$ cat config.mk
export PLATFORM = ihp-sg13g2
export DESIGN_NAME = alu_result_collector
export DESIGN_NICKNAME = d
export VERILOG_FILES = /design/src/rtl/alu_result_collector.sv
export SDC_FILE = /design/constraint.sdc
export NUM_CORES = 1
export LEC_CHECK = 0
export BUFFER_PORTS_ARGS = -buffer_cell sg13g2_buf_2
export CORE_MARGIN = 18
export CORE_UTILIZATION = 30
export CTS_BUF_LIST = sg13g2_buf_4 sg13g2_buf_8
export DETAILED_ROUTE_END_ITERATION = 12
export PLACE_DENSITY = 0.48
export SYNTH_ARGS = -nofsm -noshare
export SYNTH_HDL_FRONTEND = slang
export SYNTH_SLANG_ARGS = --single-unit
$ cat constraint.sdc
create_clock -name clk -period 1.95 [get_ports clk]
set_input_delay 0.0975 -clock clk [delete_from_list [all_inputs] [get_ports clk]]
set_output_delay 0.0975 -clock clk [all_outputs]
set_load 0.05 [all_outputs]
$ cat src/rtl/alu_result_collector.sv
// alu_result_collector: tracks destination tags of ops issued to the extended
// ALU, captures the integer result (one cycle later) or FP result (two cycles
// later) and queues completed writebacks in order for the register file.
module alu_result_collector #(
    parameter int DATA_WIDTH     = 32,
    parameter int REG_ADDR_WIDTH = 5,
    parameter int FIFO_DEPTH     = 4
) (
    input  logic                      clk,
    input  logic                      rst,
    input  logic                      issue_valid,
    output logic                      issue_ready,
    input  logic [REG_ADDR_WIDTH-1:0] issue_rd,
    input  logic                      issue_is_fp,
    output logic                      alu_en,
    input  logic [DATA_WIDTH-1:0]     alu_result,
    input  logic                      alu_zero,
    input  logic                      alu_overflow,
    input  logic                      alu_carry,
    input  logic                      alu_negative,
    input  logic [DATA_WIDTH-1:0]     fp_result,
    input  logic                      fp_overflow,
    output logic                      wb_valid,
    input  logic                      wb_ready,
    output logic [REG_ADDR_WIDTH-1:0] wb_rd,
    output logic [DATA_WIDTH-1:0]     wb_data,
    output logic [3:0]                wb_flags,
    output logic                      wb_is_fp
);

    localparam int PTR_W   = $clog2(FIFO_DEPTH);
    localparam int CNT_W   = PTR_W + 1;
    localparam int USED_W  = PTR_W + 2;
    // Entry layout: {rd, data, flags[3:0], is_fp}
    localparam int ENTRY_W = REG_ADDR_WIDTH + DATA_WIDTH + 5;

    logic                      alu_en_reg;
    logic                      fp_bubble_reg;
    logic                      t1_valid_reg;
    logic                      t1_fp_reg;
    logic [REG_ADDR_WIDTH-1:0] t1_rd_reg;
    logic                      t2_valid_reg;
    logic [REG_ADDR_WIDTH-1:0] t2_rd_reg;
    logic [PTR_W-1:0]          wr_ptr_reg;
    logic [PTR_W-1:0]          rd_ptr_reg;
    logic [CNT_W-1:0]          count_reg;
    logic [ENTRY_W-1:0]        fifo_mem [FIFO_DEPTH];

    logic [USED_W-1:0]         used;
    logic                      accept;
    logic                      int_done;
    logic                      fp_done;
    logic                      push;
    logic                      pop;
    logic [ENTRY_W-1:0]        push_entry;
    logic [ENTRY_W-1:0]        head;

    // Credit check, accept, completion and push selection from registered state.
    always_comb begin
        used = USED_W'(count_reg) + USED_W'(t1_valid_reg) + USED_W'(t2_valid_reg);
        // Gating on alu_en_reg keeps ops from being accepted while the ALU is
        // still disabled coming out of reset.
        issue_ready = !rst && alu_en_reg && !fp_bubble_reg && (used < USED_W'(FIFO_DEPTH));
        accept      = issue_valid && issue_ready;
        int_done    = t1_valid_reg && !t1_fp_reg;
        fp_done     = t2_valid_reg;
        // rd==0 tags complete silently; nothing is pushed in a reset cycle.
        push = !rst && ((int_done && (t1_rd_reg != '0)) || (fp_done && (t2_rd_reg != '0)));
        if (fp_done) begin
            push_entry = {t2_rd_reg, fp_result, 2'b00, fp_overflow, (fp_result == '0), 1'b1};
        end else begin
            push_entry = {t1_rd_reg, alu_result, alu_negative, alu_carry, alu_overflow,
                          alu_zero, 1'b0};
        end
        wb_valid = (count_reg != '0);
        pop      = wb_valid && wb_ready;
        head     = wb_valid ? fifo_mem[rd_ptr_reg] : '0;
    end

    assign alu_en   = alu_en_reg;
    assign wb_rd    = head[ENTRY_W-1 -: REG_ADDR_WIDTH];
    assign wb_data  = head[DATA_WIDTH+4:5];
    assign wb_flags = head[4:1];
    assign wb_is_fp = head[0];

    // ALU enable, FP issue bubble and the two-stage tag pipeline.
    always_ff @(posedge clk) begin
        if (rst) begin
            alu_en_reg    <= 1'b0;
            fp_bubble_reg <= 1'b0;
            t1_valid_reg  <= 1'b0;
            t1_fp_reg     <= 1'b0;
            t1_rd_reg     <= '0;
            t2_valid_reg  <= 1'b0;
            t2_rd_reg     <= '0;
        end else begin
            alu_en_reg    <= 1'b1;
            fp_bubble_reg <= accept && issue_is_fp;
            t1_valid_reg  <= accept;
            t1_fp_reg     <= issue_is_fp;
            t1_rd_reg     <= issue_rd;
            // Integer tags retire in T1; only FP tags occupy T2.
            t2_valid_reg  <= t1_valid_reg && t1_fp_reg;
            t2_rd_reg     <= t1_rd_reg;
        end
    end

    // FIFO pointers and occupancy; pointers wrap naturally (depth is a power of two).
    always_ff @(posedge clk) begin
        if (rst) begin
            wr_ptr_reg <= '0;
            rd_ptr_reg <= '0;
            count_reg  <= '0;
        end else begin
            if (push) wr_ptr_reg <= wr_ptr_reg + PTR_W'(1);
            if (pop)  rd_ptr_reg <= rd_ptr_reg + PTR_W'(1);
            case ({push, pop})
                2'b10:   count_reg <= count_reg + CNT_W'(1);
                2'b01:   count_reg <= count_reg - CNT_W'(1);
                default: count_reg <= count_reg;
            endcase
        end
    end

    // Entry storage; contents need no reset since wb_* are masked by wb_valid.
    always_ff @(posedge clk) begin
        if (push) fifo_mem[wr_ptr_reg] <= push_entry;
    end

    // Credit accounting should make a push into a full FIFO impossible.
    assert property (@(posedge clk) disable iff (rst)
        !(push && !pop && (count_reg == CNT_W'(FIFO_DEPTH))));

endmodule

* Word level (Yosys, flattened, before mapping)
Memories as Yosys holds them, arrays and structs flattened. A register that Yosys moved wholly into a read port is not among the register bits.
Index checks and enable logic that the tools add are counted.
** Cells by class
- Add/subtract/negate cells :: 6
- Magnitude comparators :: 1
- Equality and inequality tests :: 2
- Muxes and demuxes :: 8
- Reductions and logical operators :: 20
** Operator list (count)
- 2-to-1 mux 42 bit :: 2
- logical NOT 32 bit :: 1
- logical AND 1 bit :: 11
- nonzero test 5 bit :: 2
- case mux 3 bit (2 select lines) :: 1
- adder 2 x 1 -> 2 bit, second input constant :: 2
- adder 3 x 1 -> 4 bit :: 1
- adder 4 x 1 -> 4 bit :: 1
- less-than comparator 4 x 3 -> 1 bit, second input constant :: 1
- 2-to-1 mux 2 bit :: 2
- adder 3 x 1 -> 3 bit, second input constant :: 1
- logical NOT 1 bit :: 3
- 2-to-1 mux 1 bit :: 3
- nonzero test 3 bit :: 1
- subtractor 3 x 1 -> 3 bit, second input constant :: 1
- == test 2 x 1 -> 1 bit, second input constant :: 1
- == test 2 bit, second input constant :: 1
- nonzero test 2 bit :: 1
- logical OR 1 bit :: 1
** Storage, ports and cells
- Register bits after elaboration :: 22
- Memory bits (writable) :: 168
- Bits of input ports :: 79
- Output and inout bits :: 45
- Logic and storage cells :: 48
- Memories :: 1
** Memory list
- fifo_mem :: depth 4, bits a word 42, read ports 1, clocked after memory_dff 1, write ports 1, line 47 : logic [ENTRY_W-1:0] fifo_mem [FIFO_DEPTH];

* Depth between registers and ports, before layout
Gate-level depths: netlist of the first run.
- Word-level depth :: 7
- Depth in mapped cells :: 9
- Depth with buffers taken out :: 5

* Least setup slack after synthesis of the first run
No wires, ideal clock.
- Path kind :: register to register
- From :: reg t2_valid_reg (netlist: fp_done)
- To :: reg fp_bubble_reg
- Setup time :: 116 ps
- Data arrival time :: 1441 ps
- Required time :: 1834 ps
- Slack :: 393 ps
- Stages on the path, launching flop included :: 8
- Path buffers :: 2
- Period minus slack after synthesis :: 1557 ps
- Cells stage by stage :: dfrbpq_1 buf_2 buf_4 nand2_1 a21oi_1 nor4_1 and2_1 and2_1
** On the way
- Cells in the longest elaborated chain, start to end :: 5
** RTL lines
- start, declared :: line 42 : logic t2_valid_reg;
- start signal, assigned :: line 103 : t2_valid_reg <= t1_valid_reg && t1_fp_reg;
- adder 4 x 1 -> 4 bit :: line 60 : used = USED_W'(count_reg) + USED_W'(t1_valid_reg) + USED_W'(t2_valid_reg);
- less-than comparator 4 x 3 -> 1 bit :: line 63 : issue_ready = !rst && alu_en_reg && !fp_bubble_reg && (used < USED_W'(FIFO_DEPTH));
- logical AND 1 bit :: line 63
- via issue_ready :: line 12 : output logic issue_ready,
- logical AND 1 bit :: line 64 : accept = issue_valid && issue_ready;
- logical AND 1 bit :: line 98 : fp_bubble_reg <= accept && issue_is_fp;
- end signal, assigned :: line 98
- end, declared :: line 38 : logic fp_bubble_reg;
The timed path passes the listed nets, and every way through them passes these cells.
A chain may end at the register's enable or synchronous reset.

==> results.tsv, run 1 <==
stage	metric	value	unit
outcome	status	complete, but fails checks	
outcome	failing checks	max-fanout violations	
worst_setup_path	crit-path cells	buf_2 -> buf_8 -> mux4_1 -> and2_1 -> buf_2	
worst_setup_path	largest stage delay on the critical path	0.30	ns
worst_setup_path	crit path buf inv count	3	
finish	area grow syn2layout	19.6	%
worst_setup_path	Reg2Reg Launch Point	fp_done	
pwr	Leakage Power	2320	nW
floorplan	Die Y	274	um
worst_setup_path	worst reg2reg path endpoint	fifo_mem[1][1]	
floorplan	Initial Util	0.305	
yosys	Post-Syn Instances	611	
finish	Largest register FFs	168	
yosys	Synth area leaders	dfrbpq_1, mux2_1, mux4_1, buf_16, and2_1	
worst_setup_path	critical path arrival	1.51	ns
pwr	Comb power frac	0.106	
cts	Num CTS Buffers	49	
drt	via density per instance	5.43	
grt	number of global-route vias before repair	6251	
yosys	count leader, synth	mux2_1	
floorplan	Core Region	0.0556	mm^2
timing	setup TNS	0	ns
yosys	yosys warns	1	
floorplan	FP Rows	62	
finish	fraction of layout cells with a size suffix above 1	0.199	
timing	skew final	0.00597	ns
finish	# nets final	1076	
grt	first-pass GRT wire length	46900	um
flow_run	max_cap viols	0	
cts	post-CTS sizing	0	
pwr	NetSw	1.67	mW
worst_setup_path	most used cell, CP	buf_2	
timing	Final period util	0.825	
timing	final hold violations	0	
drt	DRT antenna net count	0	
yosys	cell taking the most area after synthesis	dfrbpq_1	
pwr	Sw Ratio	0.169	
grt	GRT overflow	0	
pwr	peak supply drop	0.00626	V
pwr	Final Power	9.88	mW
worst_setup_path	WS Path Type	reg -> out	
yosys	Commonest cells post-synth	mux2_1, dfrbpq_1, and2_1	
yosys	Seq/Total Area, Yosys	0.555	
cts	Clock H-tree levels	5	
timing	pins over their fanout limit	1	
yosys	Syn Area/Cell	27.7	um^2
timing	RSZ-0062 raised after global routing	no	
yosys	Synth top area share	0.555	
timing	final slew viol count	0	
timing	Setup-failing EPs final	0	
place	Post-DP Area	0.0190	mm^2
worst_hold_path	min-delay src	wb_ready	
cts	CTS clock-pin slew for the worst setup and hold paths	0.03	ns
drt	Avg WL per Cell	31.4	um
drt	final wirelength	31200	um
worst_setup_path	critical path startpoint category	flip-flop	
yosys	Synth Flop Type	dfrbpq_1	
floorplan	Chip Width	274	um
yosys	Synth Register Bits	192	
timing	worst hold slack	0.0919	ns
floorplan	Die Area	0.0749	mm^2
pwr	Clk pwr share	0.299	
floorplan	Tapcells	0	
pwr	power density cells	488	mW/mm^2
worst_setup_path	Worst path top cell family by delay	buffers and inverters	
pwr	internal power	8.21	mW
finish	Final Util	0.365	
drt	first-pass detailed-route iteration total	3	
timing	top achievable clock speed	622	MHz
grt	pin count of the biggest net entering global routing	17	
worst_hold_path	Worst Hold Depth	4	
cts	clock sink total	192	
grt	GR Util All Layers	0.0549	
worst_hold_path	Worst Hold Class	in -> reg	
floorplan	IO Count	124	
worst_setup_path	WP data required	1.85	ns
worst_setup_path	reg-to-reg setup timing slack	0.42	ns
worst_setup_path	CP max FO	8	
worst_setup_path	Crit. End Element	output pin	
finish	ant diodes	0	
drt	Iter 0 DRT Violations	133	
place	port bufs	123	
timing	Rel. slew slack	0.819	
cts	CTS tree	done	
drt	via count	5400	
pwr	sequential power share	0.596	
place	Detail Placement HPWL	23900	um
yosys	cell area after synthesis	0.0169	mm^2
timing	Final min period	1.61	ns
worst_setup_path	CP max-delay cell	dfrbpq_1	
grt	initial antenna violation count	0	
place	RD Place Congestion	0.528	
yosys	Unique masters post-synth	33	
timing	Slew @ Worst Pin	0.454	ns
cts	worst skew pair latency	0.30	ns
cts	clk root buf	buf_8	
cts	clk buf depth	3	
finish	final instance area	0.0203	mm^2
drt	DR DRC count	0	
worst_setup_path	Reg2Reg Depth	6	
## how the worst max path moves through the flow
stage	cells past startpoint	to	slack, ns
floorplan	7	fp_bubble_reg	0.39
global placement	6	fifo_mem[3][1]	0.35
detailed placement	6	fifo_mem[1][1]	0.33
CTS	5	wb_data[22]	0.26
global route	6	fifo_mem[1][1]	0.20
finish	5	wb_data[22]	0.34
## stage by stage
| stage | worst slack [ns] | cells |
|---|---|---|
| after floorplan | 0.393 | 802 |
| after global placement | 0.345 | 938 |
| after detailed placement | 0.330 | 938 |
| after CTS | 0.255 | 995 |
| after global routing | 0.196 | 995 |
| final | 0.341 | 995 |
## kinds of logic after synthesis
logic type / synth area share
other cells: 0.000428
buf+inv: 0.0590
mux: 0.317
flops: 0.555
compound gates: 0.00653
simple gates: 0.0584
xor+xnor: 0.00343
## routing by layer
layer   vias up  global-route usage  routed length [um]
Metal3        4              0.0995               15300
Metal2     2400               0.122               15900
Metal1     2996                   -                   -
Metal4        0                   0                  25
Metal5        -                   0                   0
## timing repair
item / in CTS / in global routing
setup endpoints to repair: 0 / 0
hold buffers: 8 / 0
setup buffers: 0 / 0
hold endpoints to repair: 12 / 0
## layout by cell type (no fill, tap or decap), types with 2 or more instances in the layout
cell             n
and2_1          45
nand2b_1         6
nand3b_1         2
nor2b_2          2
nor3_2           3
dlygate4sd3_1    8
nand3_1          2
tiehi          192
or4_1            2
nor4_1           6
or3_1            2
xor2_1           3
mux2_1         208
nor4_2           2
buf_1           41
nand2_1          2
mux4_1          42
nor3_1           2
o21ai_1          4
buf_2          140
a21oi_1          4
buf_8           51
nor2b_1         14
dfrbpq_1       192
nor2_1           9
inv_1            5
## worst reg2reg max path: cells and delay by family (launching register included)
family,cells,stage delay [ns]
AND/OR/NAND/NOR,1,0.15
AO/OA/AOI/OAI,1,0.11
multiplexers,1,0.14
flip-flops,1,0.19
buffers and inverters,3,0.81
## area by class of cell
cell class / instances / area (um^2)
multi-input combinational: 366 / 6530
clock buffer: 49 / 1160
inverter: 5 / 27.2
sequential: 192 / 9410
tie: 192 / 1390
timing repair buffer: 191 / 1750
fill: 3425 / 35300
## power groups by stage
stage / clock [mW] / combinational, mW / sequential (mW)
after floorplan: 0 / 0.810 / 5.89
after global placement: 0 / 1.05 / 5.94
after detailed placement: 0 / 1.05 / 5.94
after CTS: 3.02 / 1.07 / 5.89
after global routing: 3.18 / 1.14 / 5.91
final: 2.95 / 1.04 / 5.88
Note: power is estimated with default switching activity, not from simulation.
==> run 2, diff against run 1 <==
Clock period 1.95 ns to 1.51 ns, I/O delays scaled along.
==> results.tsv, run 2 (synthesis gave the netlist of run 1 again) <==
stage	metric	value	unit	change
place	Detail Placement HPWL	24300	um	was 23900 um
pwr	power density cells	623	mW/mm^2	was 488 mW/mm^2
timing	final slew viol count	0		unchanged
pwr	Clk pwr share	0.298		was 0.299
pwr	NetSw	2.19	mW	was 1.67 mW
drt	DR DRC count	0		unchanged
drt	Iter 0 DRT Violations	142		was 133
worst_setup_path	critical path startpoint category	flip-flop		unchanged
drt	final wirelength	31500	um	was 31200 um
timing	Worst Setup Slack, final	0.108	ns	was 0.341 ns
pwr	peak supply drop	0.00959	V	was 0.00626 V
timing	top achievable clock speed	713	MHz	
grt	GR Util All Layers	0.0559		was 0.0549
pwr	Leakage Power	2300	nW	was 2320 nW
drt	via count	5519		was 5400
timing	Final period util	0.928		
worst_setup_path	crit path buf inv count	2		was 3
worst_setup_path	largest stage delay on the critical path	0.33	ns	was 0.30 ns
pwr	internal power	10.6	mW	was 8.21 mW
floorplan	Tapcells	0		unchanged
worst_setup_path	WP data required	1.43	ns	was 1.85 ns
floorplan	Initial Util	0.305		unchanged
outcome	status	complete, but fails checks		unchanged
timing	final hold violations	0		unchanged
cts	clk buf depth	3		unchanged
cts	worst skew pair latency	0.30	ns	about the same
floorplan	FP Rows	62		unchanged
drt	DRT antenna net count	0		unchanged
drt	first-pass detailed-route iteration total	4		was 3
finish	ant diodes	0		unchanged
finish	area grow syn2layout	21.4	%	was 19.6%
place	port bufs	123		unchanged
worst_hold_path	min-delay src	wb_ready		unchanged
cts	CTS clock-pin slew for the worst setup and hold paths	0.03	ns	about the same
worst_setup_path	WS Path Type	reg -> out		unchanged
floorplan	Core Region	0.0556	mm^2	unchanged
floorplan	Chip Width	274	um	unchanged
outcome	failing checks	max-fanout violations		unchanged
timing	pins over their fanout limit	1		unchanged
floorplan	IO Count	124		unchanged
worst_setup_path	reg-to-reg setup timing slack	0.14	ns	was 0.42 ns
floorplan	Die Area	0.0749	mm^2	unchanged
pwr	Comb power frac	0.109		was 0.106
finish	commonest non-fill, non-tap cell in the layout	mux2_1		unchanged
finish	most used cells in the layout excluding fill and tap cells	mux2_1, tiehi, dfrbpq_1		was mux2_1, dfrbpq_1, tiehi
finish	# nets final	1086		was 1076
cts	clk root buf	buf_8		unchanged
pwr	sequential power share	0.593		was 0.596
place	Post-DP Area	0.0192	mm^2	was 0.0190 mm^2
worst_hold_path	Worst Hold Class	in -> reg		unchanged
cts	Num CTS Buffers	49		unchanged
grt	first-pass GRT wire length	47700	um	was 46900 um
timing	Final min period	1.40	ns	
place	pre-CTS WS	0.0638	ns	was 0.330 ns
grt	initial antenna violation count	0		unchanged
drt	via density per instance	5.49		was 5.43
worst_setup_path	Reg2Reg Launch Point	t1_valid_reg		was fp_done
worst_hold_path	Worst Hold Depth	4		unchanged
cts	CTS tree	done		unchanged
pwr	Sw Ratio	0.171		was 0.169
finish	number of fill cells	3470		was 3425
finish	Final Util	0.370		was 0.365
grt	number of global-route vias before repair	6449		was 6251
timing	RSZ-0062 raised after global routing	yes		was no
worst_setup_path	CP max-delay cell	mux4_1		was dfrbpq_1
grt	pin count of the biggest net entering global routing	17		unchanged
worst_setup_path	most used cell, CP	buf_2		unchanged
finish	final instance area	0.0206	mm^2	was 0.0203 mm^2
worst_setup_path	worst reg2reg path endpoint	fifo_mem[1][9]		was fifo_mem[1][1]
finish	fin cells	1005		was 995
floorplan	Die Y	274	um	unchanged
timing	Setup-failing EPs final	0		unchanged
flow_run	max_cap viols	0		unchanged
finish	fraction of layout cells with a size suffix above 1	0.223		was 0.199
worst_setup_path	crit-path cells	buf_2 -> mux4_1 -> and2_1 -> buf_2		was buf_2 -> buf_8 -> mux4_1 -> and2_1 -> buf_2
timing	skew final	0.00378	ns	was 0.00597 ns
worst_setup_path	critical path arrival	1.33	ns	was 1.51 ns
grt	GRT overflow	0		unchanged
place	Cells after DPL	947		was 938
cts	clock sink total	192		unchanged
worst_setup_path	Crit. End Element	output pin		unchanged
finish	Largest register FFs	168		unchanged
place	RD Place Congestion	0.538		was 0.528
drt	Avg WL per Cell	31.3	um	was 31.4 um
worst_setup_path	Reg2Reg Depth	8		was 6
timing	Slew @ Worst Pin	0.424	ns	was 0.454 ns
worst_setup_path	CP max FO	8		unchanged
worst_setup_path	Worst path top cell family by delay	buffers and inverters		unchanged
timing	Rel. slew slack	0.831		was 0.819
cts	Clock H-tree levels	5		unchanged
run 2: cell types whose count changed in the layout (fill, tap and decap cells not counted), sizes merged:
| cell | delta |
|---|---|
| buf | +10 |
run 2: worst max-delay path by stage:
stage / depth (start not counted) / slack [ns] / from / end
finish: 4 / 0.11 / flip-flop / wb_data[25]
global route: 8 / -0.01 / t1_valid_reg / fifo_mem[1][10]
detailed placement: 7 / 0.06 / t1_rd_reg[2] / fifo_mem[3][6]
CTS: 5 / 0.0006 / flip-flop / wb_data[16]
global placement: 7 / 0.08 / t1_rd_reg[2] / fifo_mem[3][17]
floorplan: 7 / 0.29 / fp_done / fp_bubble_reg
run 2: repair_timing:
action                                 CTS  global route
endpoints found under the hold margin   10             0
setup endpoints to repair                1            78
cloned                                   0             0
pin swaps                                0             1
setup buffers                            0             1
gates resized for setup                  1            14
hold buffers                             8             0
run 2: per-layer routing:
layer   wire length [um]  GRT usage  vias up
Metal5                 0          0        -
Metal4                17          0        0
Metal3             15700      0.102       10
Metal2             15700      0.123     2492
Metal1                 -          -     3017
run 2: power by group through the flow:
stage / Combinational (mW) / Clock, mW / Sequential, mW
floorplan: 1.05 / 0 / 7.61
global placement: 1.39 / 0 / 7.67
detailed placement: 1.38 / 0 / 7.66
CTS: 1.41 / 3.90 / 7.60
global route: 1.52 / 4.12 / 7.63
finish: 1.39 / 3.82 / 7.60
run 2: final cells by class:
class	count	area, um^2	share of cell area
sequential	192	9410	0.457
multi-input combinational	366	6540	0.318
timing repair buffer	201	2040	0.0992
tie	192	1390	0.0677
clock buffer	49	1160	0.0562
inverter	5	27.2	0.00132
run 2: per-stage QoR:
stage	hold slack, ns	setup TNS, ns	power [mW]
global route	0.0538	-0.0373	13.3
global placement	0.234	0	9.05
detailed placement	0.232	0	9.05
floorplan	0.162	0	8.66
CTS	0.0420	0	12.9
finish	0.0673	0	12.8
run 2: worst register-to-register path, stage delays in order, from the launching register on:
cell,delay [ns]
dfrbpq_1,0.19
nor2b_2,0.12
nor2b_2,0.10
a22oi_1,0.14
buf_1,0.13
nor3_2,0.09
buf_4,0.17
buf_4,0.15
mux2_1,0.17
==> run 3, diff against run 2 <==
Settings changed: CORE_ASPECT_RATIO from default to 1.5, SKIP_LAST_GASP from default to 1.
==> results.tsv, run 3 (synthesis gave the netlist of run 1 again) <==
stage	metric	value	unit	change
floorplan	Chip Width	230	um	was 274 um
drt	DR DRC count	0		unchanged
finish	Final Util	0.375		was 0.370
finish	commonest non-fill, non-tap cell in the layout	mux2_1		unchanged
timing	Setup-failing EPs final	0		unchanged
place	port bufs	123		unchanged
timing	Final min period	1.42	ns	was 1.40 ns
floorplan	Tapcells	0		unchanged
cts	CTS clock-pin slew for the worst setup and hold paths	0.03	ns	about the same
finish	most used cells in the layout excluding fill and tap cells	mux2_1, tiehi, dfrbpq_1		unchanged
flow_run	max_cap viols	0		unchanged
floorplan	IO Count	124		unchanged
timing	final slew viol count	0		unchanged
floorplan	Core Region	0.0556	mm^2	unchanged
finish	Multi-input gate area	0.00654	mm^2	about the same
place	Cells after DPL	947		unchanged
worst_setup_path	Reg2Reg Launch Point	fp_done		was t1_valid_reg
finish	# nets final	1087		was 1086
floorplan	Die Area	0.0752	mm^2	was 0.0749 mm^2
outcome	failing checks	max-fanout violations		unchanged
drt	via count	5467		was 5519
floorplan	Initial Util	0.305		unchanged
cts	CTS tree	done		unchanged
grt	first-pass GRT wire length	47800	um	was 47700 um
cts	worst skew pair latency	0.31	ns	was 0.30 ns
timing	pins over their fanout limit	1		unchanged
outcome	status	complete, but fails checks		unchanged
grt	number of global-route vias before repair	6461		was 6449
worst_setup_path	critical path startpoint category	flip-flop		unchanged
cts	Clock H-tree levels	5		unchanged
pwr	Leakage Power	2300	nW	about the same
grt	GRT overflow	0		unchanged
grt	initial antenna violation count	0		unchanged
place	Detail Placement HPWL	24200	um	was 24300 um
drt	final wirelength	31700	um	was 31500 um
finish	fin cells	1006		was 1005
cts	clk buf depth	3		unchanged
worst_setup_path	WP data required	1.43	ns	about the same
timing	Slew @ Worst Pin	0.387	ns	was 0.424 ns
grt	GR Util All Layers	0.0575		was 0.0559
grt	Global Route Metal3 Usage	0.0962		was 0.102
timing	final hold violations	0		unchanged
worst_hold_path	Worst Hold Class	in -> reg		unchanged
cts	clk root buf	buf_8		unchanged
finish	number of fill cells	3392		was 3470
drt	Avg WL per Cell	31.5	um	was 31.3 um
finish	register area	0.00941	mm^2	about the same
cts	Num CTS Buffers	49		unchanged
worst_setup_path	CP max FO	8		unchanged
pwr	power density cells	614	mW/mm^2	was 623 mW/mm^2
worst_setup_path	critical path arrival	1.34	ns	was 1.33 ns
worst_setup_path	WS Path Type	reg -> out		unchanged
worst_setup_path	Crit. End Element	output pin		unchanged
finish	area grow syn2layout	23.0	%	was 21.4%
finish	final instance area	0.0208	mm^2	was 0.0206 mm^2
drt	via density per instance	5.43		was 5.49
cts	clock sink total	192		unchanged
finish	Largest register FFs	168		unchanged
place	RD Place Congestion	0.502		was 0.538
floorplan	FP Rows	76		was 62
worst_hold_path	min-delay src	wb_ready		unchanged
place	Post-DP Area	0.0195	mm^2	was 0.0192 mm^2
finish	ant diodes	0		unchanged
timing	Final period util	0.940		was 0.928
timing	Rel. slew slack	0.846		was 0.831
grt	Metal4 GRT Util	0		unchanged
pwr	peak supply drop	0.00876	V	was 0.00959 V
drt	DRT antenna net count	0		unchanged
drt	first-pass detailed-route iteration total	4		unchanged
timing	skew final	0.00509	ns	was 0.00378 ns
grt	pin count of the biggest net entering global routing	17		unchanged
grt	global route hottest layer	Metal2		unchanged
floorplan	Die Y	327	um	was 274 um
grt	grt Metal2 use	0.137		was 0.123
timing	top achievable clock speed	705	MHz	was 713 MHz
timing	RSZ-0062 raised after global routing	yes		unchanged
drt	Iter 0 DRT Violations	128		was 142
finish	fraction of layout cells with a size suffix above 1	0.230		was 0.223
-- run 3: what timing repair did --
item	CTS	global route
endpoints found under the hold margin	10	0
pin swaps	0	1
resized for setup	1	7
setup buffers	0	1
hold buffers	9	0
endpoints found under the setup margin	12	27
-- run 3: critical path, stage by stage, from the launching register on --
cell and delay (ns):
dfrbpq_1 0.20, buf_4 0.17, buf_1 0.16, mux4_1 0.28, and2_1 0.09, buf_2 0.13
-- run 3: through the flow --
| stage | hold slack [ns] | total power [mW] | setup TNS [ns] | setup WS (ns) |
|---|---|---|---|---|
| CTS | 0.0322 | 12.9 | 0 | 0.000956 |
| global route | 0.0352 | 13.3 | -0.00136 | -0.00136 |
| global placement | 0.231 | 9.07 | 0 | 0.119 |
| detailed placement | 0.232 | 9.07 | 0 | 0.0805 |
| floorplan | 0.162 | 8.66 | 0 | 0.293 |
| finish | 0.0686 | 12.8 | 0 | 0.0909 |
-- run 3: cell type report --
type | count | share of cell area
tie | 192 | 0.0668
inverter | 5 | 0.00131
sequential | 192 | 0.451
timing repair buffer | 202 | 0.111
multi-input combinational | 366 | 0.314
clock buffer | 49 | 0.0554
-- run 3: final timing paths --
check | end | slack [ns] | depth (start not counted)
min reg2reg | fp_done | 0.30 | 1
max | wb_flags[0] | 0.09 | 5
max reg2reg | fp_bubble_reg | 0.10 | 7
min | rd_ptr_reg[1] | 0.07 | 4
-- run 3: layer usage --
layer   vias up  wire [um]
Metal1     3022          -
Metal2     2430      17200
Metal3       15      14400
Metal4        0         73
Metal5        -          0
-- run 3: report_power, final --
group          switching [mW]  total (mW)  internal [mW]
Clock                    1.43        3.80           2.38
Combinational           0.601        1.41          0.806
Sequential              0.140        7.60           7.46
Total                    2.17        12.8           10.6
